==> config.mk <==
export PLATFORM = asap7
export DESIGN_NAME = rd_burst_sched
export DESIGN_NICKNAME = d
export VERILOG_FILES = /design/src/rtl/rd_burst_sched.sv
export SDC_FILE = /design/constraint.sdc
export NUM_CORES = 1
export LEC_CHECK = 0
export BUFFER_PORTS_ARGS = -buffer_cell BUFx3_ASAP7_75t_R
export CAP_MARGIN = 20
export CELL_PAD_IN_SITES_DETAIL_PLACEMENT = 1
export CELL_PAD_IN_SITES_GLOBAL_PLACEMENT = 2
export CORE_MARGIN = 1
export CORE_UTILIZATION = 34
export CORNER = TC
export DETAILED_ROUTE_END_ITERATION = 10
export PLACE_DENSITY_LB_ADDON = 0.1
export SLEW_MARGIN = 20
export SYNTH_ARGS = -nofsm -noshare
export SYNTH_HDL_FRONTEND = slang
export SYNTH_SLANG_ARGS = --single-unit
==> constraint.sdc <==
# times in ps, capacitances in fF
create_clock -name rclk -period 360 [get_ports rclk]
set_input_delay 0 -clock rclk [delete_from_list [all_inputs] [get_ports rclk]]
set_output_delay 0 -clock rclk [all_outputs]
set_load 1 [all_outputs]
==> src/rtl/rd_burst_sched.sv <==
// rd_burst_sched: read-side burst scheduler for the async FIFO, rclk domain.
// Define RD_BURST_STATS_EN to add the stat_bursts / stat_partial counters.
module rd_burst_sched #(
  parameter int ADDR_WIDTH  = 3,
  parameter int DATA_WIDTH  = 8,
  parameter int BURST_LEN   = 4,
  parameter int TIMEOUT_CYC = 8
) (
  input  logic                  rclk,
  input  logic                  rrst_n,
  input  logic [ADDR_WIDTH:0]   rptr,
  input  logic [ADDR_WIDTH:0]   rq2_wptr,
  input  logic                  rempty,
  input  logic [DATA_WIDTH-1:0] rdata,
  input  logic                  flush_req,
  output logic                  rinc,
  output logic                  m_valid,
  output logic [DATA_WIDTH-1:0] m_data,
  output logic                  m_last,
  input  logic                  m_ready,
  output logic [ADDR_WIDTH:0]   rd_level,
  output logic                  busy
`ifdef RD_BURST_STATS_EN
  ,
  output logic [15:0]           stat_bursts,
  output logic [15:0]           stat_partial
`endif
);

  localparam int PW = ADDR_WIDTH + 1;
  localparam int TW = $clog2(TIMEOUT_CYC) + 1;
  localparam logic [PW-1:0] BURST_LEN_W = PW'(BURST_LEN);
  localparam logic [TW-1:0] TIMER_MAX   = TW'(TIMEOUT_CYC - 1);

  localparam logic [0:0] S_IDLE  = 1'b0;
  localparam logic [0:0] S_BURST = 1'b1;

  logic [0:0]            state_q, state_d;
  logic [PW-1:0]         beats_left_q, beats_left_d;
  logic [TW-1:0]         timer_q, timer_d;
  logic                  m_valid_q;
  logic [DATA_WIDTH-1:0] m_data_q;
  logic                  m_last_q;
  logic                  start;
  logic [PW-1:0]         start_len;
  logic                  m_accept;
  logic                  burst_done;

  function automatic logic [PW-1:0] gray2bin(input logic [PW-1:0] g);
    logic [PW-1:0] b;
    b[PW-1] = g[PW-1];
    for (int i = PW - 2; i >= 0; i--) begin
      b[i] = b[i+1] ^ g[i];
    end
    return b;
  endfunction

  // The synchronized write pointer lags, so this level can only understate content.
  assign rd_level   = gray2bin(rq2_wptr) - gray2bin(rptr);
  assign busy       = (state_q == S_BURST);
  assign m_accept   = m_valid_q & m_ready;
  assign rinc       = (state_q == S_BURST) & ~rempty & (beats_left_q != '0) &
                      (~m_valid_q | m_ready);
  assign burst_done = (state_q == S_BURST) & (beats_left_q == '0) & m_accept & m_last_q;

  assign m_valid = m_valid_q;
  assign m_data  = m_data_q;
  assign m_last  = m_last_q;

  always_comb begin
    state_d      = state_q;
    beats_left_d = beats_left_q;
    timer_d      = timer_q;
    start        = 1'b0;
    start_len    = '0;
    case (state_q)
      S_IDLE: begin
        // Full burst wins over flush, flush wins over timeout.
        if (rd_level >= BURST_LEN_W) begin
          start     = 1'b1;
          start_len = BURST_LEN_W;
        end else if (flush_req && (rd_level != '0)) begin
          start     = 1'b1;
          start_len = rd_level;
        end else if (rd_level != '0) begin
          if (timer_q == TIMER_MAX) begin
            start     = 1'b1;
            start_len = rd_level;
          end else begin
            timer_d = timer_q + TW'(1);
          end
        end else begin
          timer_d = '0;
        end
        if (start) begin
          state_d      = S_BURST;
          beats_left_d = start_len;
          timer_d      = '0;
        end
      end
      default: begin
        if (rinc) begin
          beats_left_d = beats_left_q - PW'(1);
        end
        if (burst_done) begin
          state_d = S_IDLE;
        end
      end
    endcase
  end

  always_ff @(posedge rclk or negedge rrst_n) begin
    if (!rrst_n) begin
      state_q      <= S_IDLE;
      beats_left_q <= '0;
      timer_q      <= '0;
      m_valid_q    <= 1'b0;
      m_data_q     <= '0;
      m_last_q     <= 1'b0;
    end else begin
      state_q      <= state_d;
      beats_left_q <= beats_left_d;
      timer_q      <= timer_d;
      if (rinc) begin
        m_data_q  <= rdata;
        m_valid_q <= 1'b1;
        m_last_q  <= (beats_left_q == PW'(1));
      end else if (m_accept) begin
        m_valid_q <= 1'b0;
        m_last_q  <= 1'b0;
      end
    end
  end

`ifdef RD_BURST_STATS_EN
  logic [PW-1:0] burst_len_q;
  logic [15:0]   stat_bursts_q;
  logic [15:0]   stat_partial_q;

  function automatic logic [15:0] sat_inc16(input logic [15:0] v);
    return (v == 16'hFFFF) ? v : v + 16'd1;
  endfunction

  always_ff @(posedge rclk or negedge rrst_n) begin
    if (!rrst_n) begin
      burst_len_q    <= '0;
      stat_bursts_q  <= '0;
      stat_partial_q <= '0;
    end else begin
      if (start) begin
        burst_len_q <= start_len;
      end
      if (burst_done) begin
        stat_bursts_q <= sat_inc16(stat_bursts_q);
        if (burst_len_q < BURST_LEN_W) begin
          stat_partial_q <= sat_inc16(stat_partial_q);
        end
      end
    end
  end

  assign stat_bursts  = stat_bursts_q;
  assign stat_partial = stat_partial_q;
`endif

endmodule
Yosys cells after proc, flatten, opt, wreduce, memory -nomap -nowiden
Index checks and enable logic that the tools add are counted. Widths: inputs -> output; s select.

Register bits after elaboration: 19. Output and inout bits: 16. Logic and storage cells: 64. Bits of input ports: 21.

Reduce and logical (&&, ||, !) cells: 8. Add/sub/neg operators: 3. Bitwise operators: 17. Multiplexer cells: 23. $lt $le $gt $ge: 1. Equal/unequal tests: 6.

Operator list (number): $mux 4 (12); $mux 1 (11); $reduce_bool 4->1 (2); $and 1x1->1 (7); $xor 1x1->1 (6); $add 4x1->4 const B (1); $eq 4x1->1 const B (1); $eq 4x3->1 const B (1); $ge 4x3->1 const B (1); $logic_not 4->1 (1); $ne 2x1->1 const B (2); $reduce_and 4->1 (1); $reduce_bool 2->1 (2); $sub 4x1->4 const B (1); $sub 4x4->4 (1); $ne 3x2->1 const B (1); $not 1->1 (3); $ne 2x2->1 const B (1); $reduce_and 2->1 (1); $logic_and 1x1->1 (1); $or 1x1->1 (1).

Depth between registers and ports, before layout
Gate-level depths: netlist of run 1.

Word-level depth: 11. Gate-level depth with buffers: 10. Depth with buffers taken out: 10.

Least setup slack after synthesis of run 1
OpenSTA, ideal clock, no wires.

Kind: input to register. From: input rptr[2]. To: register timer_q[1]. Setup slack: 52.8 ps. Stages: 10. Arrival: 287.4 ps. Path through: XOR2x2 > XNOR2x2 > XNOR2x2 > AND2x2 > FAx1 > XNOR2x2 > INVx3 > OR3x1 > OAI21x1 > AND3x2.

Cells in the longest elaborated chain, start to end: 11. Elaborated cells on any way between the ends: 19. Classes of those cells: add/sub: 1; order compare: 1; eq/ne: 3; mux: 8; bitwise: 3; reduce/logical: 3.

Ends and longest elaborated chain: start: declaration (line 11) `input logic [ADDR_WIDTH:0] rptr,`; $xor 1x1->1 (*) (line 53) `b[i] = b[i+1] ^ g[i];`; $xor 1x1->1 (2 in series) (line 53); $sub 4x4->4 (*) (line 59) `assign rd_level = gray2bin(rq2_wptr) - gray2bin(rptr);`; named net rd_level[2] (line 21) `output logic [ADDR_WIDTH:0] rd_level,`; $reduce_bool 4->1 (line 82, 85); $mux 1 or $logic_and 1x1->1 (tied branches) (line 85, 82); $mux 1 (line 82) `end else if (flush_req && (rd_level != '0)) begin`; $mux 1 (line 79) `if (rd_level >= BURST_LEN_W) begin`; $mux 1 (line 76) `case (state_q)`; $ne 3x2->1 (no line) or $ne 2x1->1 (tied branches); $reduce_and 4->1 (no line); end signal: assignment (line 123) `timer_q <= timer_d;`; end: declaration (line 40) `logic [TW-1:0] timer_q, timer_d;`.

The timed path passes the listed nets; every way through them passes the cells marked *. The select of a mux whose other input is x is not followed. A chain may end at the register's enable or synchronous reset.

Worst setup path in the final report of run 1
From: register m_valid_q, in the netlist m_valid. To: output rinc.

Cells in the longest elaborated chain, start to end: 3.

Ends and longest elaborated chain: start: declaration (line 41) `logic m_valid_q;`; start signal: assignment (line 117) `m_valid_q <= 1'b0;`; start signal: assignment (line 126) `m_valid_q <= 1'b1;`; start signal: assignment (line 129) `m_valid_q <= 1'b0;`; $not 1->1 (line 63) `(~m_valid_q | m_ready);`; $or 1x1->1 (line 63); $and 1x1->1 (line 62) `assign rinc = (state_q == S_BURST) & ~rempty & (beats_left_q != '0) &`; end: declaration (line 16) `output logic rinc,`.

Every way passes these cells.

==> results of run 1 <==
[power by group]
part	internal, mW	switching (mW)	leakage [nW]
Clock	0.0100	0.0216	0.307
Combinational	0.0683	0.0513	15.8
Sequential	0.0670	0.00952	3.21
[cells in the mapped netlist (all sizes together)]
| master | n | area share, % |
|---|---|---|
| AND2 | 15 | 7.1 |
| AND3 | 6 | 2.9 |
| AND4 | 6 | 3.3 |
| AO21 | 14 | 6.7 |
| AO211 | 1 | 1.3 |
| AO221 | 1 | 0.79 |
| AO32 | 2 | 1.3 |
| BUF | 2 | 0.87 |
| DFFASRHQN | 19 | 39 |
| FA | 1 | 1.1 |
| INV | 24 | 5.8 |
| NAND2 | 6 | 3.2 |
| NOR2 | 4 | 1.9 |
| NOR3 | 2 | 1.7 |
| OA21 | 4 | 2.2 |
| OA31 | 1 | 1.2 |
| OAI21 | 3 | 1.9 |
| OR3 | 6 | 2.8 |
| OR4 | 3 | 1.7 |
| TIEHI | 1 | 0.24 |
| XNOR2 | 11 | 9.7 |
| XOR2 | 4 | 3.5 |
[state kept, by name, indices dropped and copies added (netlist names)]
name / flops
m_valid: 1
beats_left_q: 4
busy: 1
m_data: 8
m_last: 1
timer_q: 4
[cells by family after synthesis]
kind of cell | count (synthesis)
adders and majority gates | 1
AOI/OAI and AO/OA | 26
and+or+nand+nor | 48
buffers and inverters | 26
DFF | 19
other | 1
xor gates and xnor gates | 15
[layer usage]
layer  track usage, %  vias up  routed length [um]
M7                  0        -                   0
M6                  0        0                   0
M5              2.894        0                  21
M4              2.017       27                  23
M3              12.94       60                 205
M2              11.44      812                 147
M1                  -      601                   -
[per-stage QoR]
stage | hold slack [ps] | cells | utilization [%]
finish | 7.194 | 279 | 49.65
global route | 7.123 | 279 | 49.65
CTS | 6.148 | 279 | 49.65
detailed placement | 6.263 | 243 | 44.72
global placement | 6.526 | 243 | 44.72
floorplan | -21.16 | 154 | -
[final timing paths]
path                                     startpoint                endpoint  slack, ps
worst min register to register   m_last$_DFFE_PN0P_      m_last$_DFFE_PN0P_         77
worst min-delay path                        rptr[0]          busy$_DFF_PN0_          7
min in group asynchronous                    rrst_n   m_data[1]$_DFFE_PN0P_         17
worst max-delay path            m_valid$_DFFE_PN0P_                    rinc         36
max in group asynchronous                    rrst_n  timer_q[0]$_DFFE_PN0P_        318
worst max register to register  m_valid$_DFFE_PN0P_   m_data[4]$_DFFE_PN0P_         56
[worst max-delay path, delay by kind of cell (launching register included)]
kind | cells | cell delay (ps)
buf+inv | 2 | 89
flops | 1 | 68
compound gates | 1 | 59
simple gates | 2 | 57
[layout make-up]
class                      count  area (um2)  area share (%)
clock inverter                 1     0.08748          0.3291
sequential                    19       7.203           27.10
multi-input combinational     90       10.02           37.69
inverter                      24       1.079           4.059
tap                           54       1.575           5.924
tie                           19      0.8311           3.127
timing repair buffer          69       5.570           20.95
clock buffer                   3      0.2187          0.8228
==> results.env, run 1 <==
GLOBALROUTEOVERFLOWTOTAL=0
CTSROOTBUFFERMASTER='BUFx2'
WORST-ENDPOINT-ARRIVAL_PS=324
FINISH.NET_COUNT=248
RESULT_OF_THE_RUN='finished clean'
CLOCK_TREE_FROM_TRITONCTS='done'
START_KIND='flop'
DRIVE_ABOVE_1_SHARE_PCT=49.33
REG2REGPATHDEPTH=6
SEQ_AREA_FRAC_SYNTH_PCT=38.93
YS_FF_LATCH=19
MAX_SLEW.WORST_PIN.SLEW_PS=102.0
FINALWEIGHTEDCONGESTION=0.5288
CRITICAL_PATH.MAX_FANOUT=13
PLACED_CELL_AREA_UM2=23.94
PLACEMENT_ROWS=27
SYNTHXORXNORAREAFRAC_PCT=13.16
DRT-PASS1-ITER-COUNT=3
SYNTH_AREA_UM2=18.50
FINALMAXSLEWVIOLATIONS=0
HOLD_PATH_CLASS='in -> reg'
GRT_PASS1_WL_UM=685
MAXCLOCKFREQUENCY_MHz=3082
SYNTH_COMPOUND_GATE_AREA_SHARE_PCT=15.29
ADDER_CELL_SHARE_OF_THE_SYNTHESIZED_AREA_PCT=1.103
FLOORPLAN.DIE_AREA_UM2=87.91
SYNTH.LIB_CELLS_USED.DISTINCT=28
SYNTH.YOSYS.WARNINGS=1
GRT_START_MAX_NET_PINS=20
WORST-SETUP-PATH-TYPE='reg -> out'
TIMING.HOLD.WORST_PATH_DEPTH=4
FIRST_ITER_VIOLATIONS=36
CRIT_PATH_CELL_TRACE='NOR2x1 -> OR3x1 -> AO21x1 -> INVx1 -> BUFx3'
CTS.HTREE.LEVELS=1
SYN_AREA_PER_CELL_UM2=0.1360
ROUTE.DETAILED.WL_PER_INST_UM=1.427
TIMING.CRITICAL_PATH.SLOWEST_CELL_DELAY_PS=68
WORST_SKEW_PAIR.LATE_LATENCY_PS=48
FINAL_CRITICAL_PATH_SETUP_SLACK_PS=35.56
TNS_PS=0
WORST_SETUP_HOLD_PATH_CLK_SLEW_PS=37
LAYOUT-AREA-OVERHEAD-VS-SYNTH_PCT=43.66
DIE_HEIGHT_UM=9.376
CLOCK_TREE.BUFFER_DEPTH=2
YOSYS.AREA_SHARE.SIMPLE_PCT=24.59
MOSTFREQUENTLAYOUTCELLS='BUFx3 (37), BUFx2 (35), INVx1 (23)'
P_LEAK_nW=19.28
NUMBER_OF_I_O_PINS=37
MAX-CAP-VIOLATIONS=0
GRT_UTIL_ALL_LAYERS_PCT=6.032
SETUP_VIOL_COUNT_FINAL=0
FINALWORSTPATHREQUIREDPERIOD_PS=324.4
TOTALPOWERFINAL_mW=0.2278
COMBINATIONAL_FAMILY_WITH_THE_MOST_AREA_AFTER_SYNTHESIS='simple AND/OR/NAND/NOR gates'
IR_WORST_VDD_mV=1.582
IO_BUFFERS=36
CTS.REPAIR_TIMING.SETUP_BUFFER_COUNT=0
PD_CELLS_nW_PER_UM2=8570
FIN_WORST_SKEW_PS=4.147
CORE_AREA_UM2=53.54
NUM_VIAS=1500
FINALWIRELENGTH_UM=398
CTS_BUFFERS=3
LAYOUT.CELLS.MOST_COMMON='BUFx3'
CTS.SINK_COUNT=19
ANTENNADIODECOUNT=0
DIEWIDTH_UM=9.376
DPL_WS_PS=19.43
CRITPATHCAPTURETYPE='primary output'
VIA_PER_INST=5.376
TIMING.SLEW.HEADROOM_PCT=68.12
WORST-ENDPOINT-REQUIRED_PS=360
CTS_HOLD_BUF=32
POST_CTS_RESIZE_COUNT=0
HOLD_VIOLATIONS=0
PLACE_HPWL_UM=308
INITIAL_CELL_DENSITY_OF_THE_CORE_PCT=34.56
FINALCRITPERIODSHARE_PCT=90.12
POST-ROUTE-CELL-AREA_UM2=26.58
REMAINING_ROUTING_DRC_VIOLATIONS=0
WORST_PATH_MAX_DELAY_CELL='DFFASRHQNx1'
POSTSYNTHCELLCOUNT=136
NUM-FILL-CELLS=409
GRT_SETUP_UNREPAIRED='no'
POSTROUTEANTENNANETS=0
FIRST_GLOBAL_VIAS=1671
(Power assumes the default switching activity.)
==> run 2, diff against run 1 <==
Settings changed: REMOVE_ABC_BUFFERS set to 1.
==> run 2 against run 1 <==
Critical path depth unchanged. Die area unchanged. Combinational power about the same. Non-clock buffer count unchanged. Final cell count unchanged. Via count up 1.2%. Register-to-register slack worse by 4 ps. Core utilization unchanged. Total power up 0.29%. Setup slack worse by 0.53 ps. First-iteration DRC count down 33%. Clock-buffer cell count unchanged. Largest power group unchanged.
==> results.env, run 2 (synthesis results as in run 1) <==
FINALWORSTPATHREQUIREDPERIOD_PS=325.0  # was 324.4 ps
P_LEAK_nW=19.28  # unchanged
DRIVE_ABOVE_1_SHARE_PCT=49.33  # unchanged
CRIT-REG2REG-LAUNCH='m_valid$_DFFE_PN0P_'  # unchanged
GRT_SETUP_UNREPAIRED='no'  # unchanged
HOLD-WORST-SLACK_PS=8.844  # was 7.194 ps
MAXCLOCKFREQUENCY_MHz=3077  # was 3082 MHz
PLACED_CELL_AREA_UM2=23.94  # unchanged
MAX-CAP-VIOLATIONS=0  # unchanged
MOSTFREQUENTLAYOUTCELLS='BUFx3 (37), BUFx2 (35), INVx1 (23)'  # unchanged
TIMING.HOLD.WORST_PATH_DEPTH=4  # unchanged
TIMING.SLEW.HEADROOM_PCT=67.43  # was 68.12%
CLOCK_TREE.BUFFER_DEPTH=2  # unchanged
GLOBALROUTEOVERFLOWTOTAL=0  # unchanged
CRITPATHTOPFAMILY='buffers and inverters'  # unchanged
CRITICAL_PATH.REG2REG.ENDPOINT='m_data[7]$_DFFE_PN0P_'  # was m_data[4]$_DFFE_PN0P_
RESULT_OF_THE_RUN='finished clean'  # unchanged
M3WIRELENGTH_UM=220  # was 205 um
CTS_HOLD_BUF=32  # unchanged
VIA_PER_INST=5.441  # was 5.376
FINALWEIGHTEDCONGESTION=0.5281  # was 0.5288
TIMING.CRITICAL_PATH.SLOWEST_CELL_DELAY_PS=69  # was 68 ps
IO_BUFFERS=36  # unchanged
HOLD_VIOLATIONS=0  # unchanged
POST_CTS_RESIZE_COUNT=0  # unchanged
FINALWIRELENGTH_UM=410  # was 398 um
START_KIND='flop'  # unchanged
CRIT_PATH_CELL_TRACE='NOR2x1 -> OR3x1 -> AO21x1 -> INVx1 -> BUFx3'  # unchanged
TIMING.HOLD.WORST.START='rptr[0]'  # unchanged
CTS.SINK_COUNT=19  # unchanged
DRT-PASS1-ITER-COUNT=3  # unchanged
SETUP_VIOL_COUNT_FINAL=0  # unchanged
CRITPATHCAPTURETYPE='primary output'  # unchanged
REG2REGPATHDEPTH=6  # unchanged
PLACEMENT_ROWS=27  # unchanged
WL_M4_UM=24  # was 23 um
PLACE_HPWL_UM=313.8  # was 308 um
CORE_AREA_UM2=53.54  # unchanged
DIE_HEIGHT_UM=9.376  # unchanged
WORST_SETUP_SP='m_valid$_DFFE_PN0P_'  # unchanged
NUM_VIAS=1518  # was 1500
M2_LENGTH_UM=146  # was 147 um
GRT_START_MAX_NET_PINS=20  # unchanged
CTS_BUFFERS=3  # unchanged
NUM-FILL-CELLS=405  # was 409
WORST_PATH_MAX_DELAY_CELL='DFFASRHQNx1'  # unchanged
MAX_SLEW.WORST_PIN.SLEW_PS=104.2  # was 102.0 ps
WORST_SETUP_HOLD_PATH_CLK_SLEW_PS=36  # was 37 ps
CTS.REPAIR_TIMING.SETUP_BUFFER_COUNT=0  # unchanged
NUMBER_OF_I_O_PINS=37  # unchanged
TNS_PS=0  # unchanged
WORST-ENDPOINT-ARRIVAL_PS=325  # was 324 ps
POSTROUTEANTENNANETS=0  # unchanged
INITIAL_CELL_DENSITY_OF_THE_CORE_PCT=34.56  # unchanged
LAYOUT.CELLS.MOST_COMMON='BUFx3'  # unchanged
LAYOUT-AREA-OVERHEAD-VS-SYNTH_PCT=43.66  # unchanged
CTS.HTREE.LEVELS=1  # unchanged
FIRST_GLOBAL_VIAS=1666  # was 1671
FIRST_ITER_VIOLATIONS=24  # was 36
FLOORPLAN.DIE_AREA_UM2=87.91  # unchanged
REMAINING_ROUTING_DRC_VIOLATIONS=0  # unchanged
FINISH.NET_COUNT=248  # unchanged
WORST-SETUP-PATH-TYPE='reg -> out'  # unchanged
LARGEST_REGISTER_FFS=8  # unchanged
CRITICAL_PATH.MAX_FANOUT=13  # unchanged
IR_WORST_VDD_mV=1.818  # was 1.582 mV
CTSROOTBUFFERMASTER='BUFx2'  # unchanged
R2R_SLACK_PS=52  # was 56 ps
PD_CELLS_nW_PER_UM2=8595  # was 8570 nW/um2
HOLD_PATH_CLASS='in -> reg'  # unchanged
GRT_PASS1_WL_UM=695  # was 685 um
CP_NUM_CELLS=5  # unchanged
WORST-ENDPOINT-REQUIRED_PS=360  # about the same
FINALCRITPERIODSHARE_PCT=90.27  # was 90.12%
ROUTE.DETAILED.WL_PER_INST_UM=1.470  # was 1.427 um
WORST_SKEW_PAIR.LATE_LATENCY_PS=48  # about the same
POST-ROUTE-CELL-AREA_UM2=26.58  # unchanged
ANTENNADIODECOUNT=0  # unchanged
GRT_UTIL_ALL_LAYERS_PCT=6.182  # was 6.032%
DIEWIDTH_UM=9.376  # unchanged
CLOCK_TREE_FROM_TRITONCTS='done'  # unchanged
TIMING.CRITICAL_PATH.BUF_INV=2  # unchanged
FIN_WORST_SKEW_PS=5.243  # was 4.147 ps
FINALMAXSLEWVIOLATIONS=0  # unchanged
WORST_SETUP_PATH_ENDPOINT='rinc'  # unchanged
run 2: metal layers:
metal	GRT usage (%)	part of all wire, %
M2	11.67	36
M3	13.99	54
M4	2.017	5.9
M5	2.109	4.6
M6	0	0
M7	0	0
run 2: how the worst min path moves through the flow:
stage,end,slack [ps]
floorplan,beats_left_q[0]$_DFFE_PN0P_,-21
global placement,m_data[5]$_DFFE_PN0P_,6
detailed placement,m_data[5]$_DFFE_PN0P_,6
CTS,busy$_DFF_PN0_,8
global route,busy$_DFF_PN0_,9
finish,busy$_DFF_PN0_,9
run 2: layout make-up:
class	count	area, um2	area share (%)
sequential	19	7.203	27.10
timing repair buffer	69	5.570	20.95
tap	54	1.575	5.924
multi-input combinational	90	10.02	37.69
clock buffer	3	0.2187	0.8228
inverter	24	1.079	4.059
clock inverter	1	0.08748	0.3291
tie	19	0.8311	3.127
run 2: power breakdown:
part / total [mW] / switching (mW) / internal (mW)
clock: 0.0321 / 0.0221 / 0.0100
combinational: 0.120 / 0.0514 / 0.0683
sequential: 0.0766 / 0.00964 / 0.0669
total: 0.228 / 0.0831 / 0.145
run 2: worst min-delay path, cell delays in order:
cell and delay, ps:
BUFx3 15, XNOR2x2 27, AO21x2 25, NAND2x1 9
run 2: stage by stage:
stage	util, %	worst slack [ps]	power (mW)	instances
floorplan	-	52.18	0.1542	152
finish	49.65	35.03	0.2284	279
CTS	49.65	32.69	0.2292	279
global placement	44.72	28.00	0.1865	243
detailed placement	44.72	20.88	0.1880	243
global route	49.65	21.05	0.2375	279
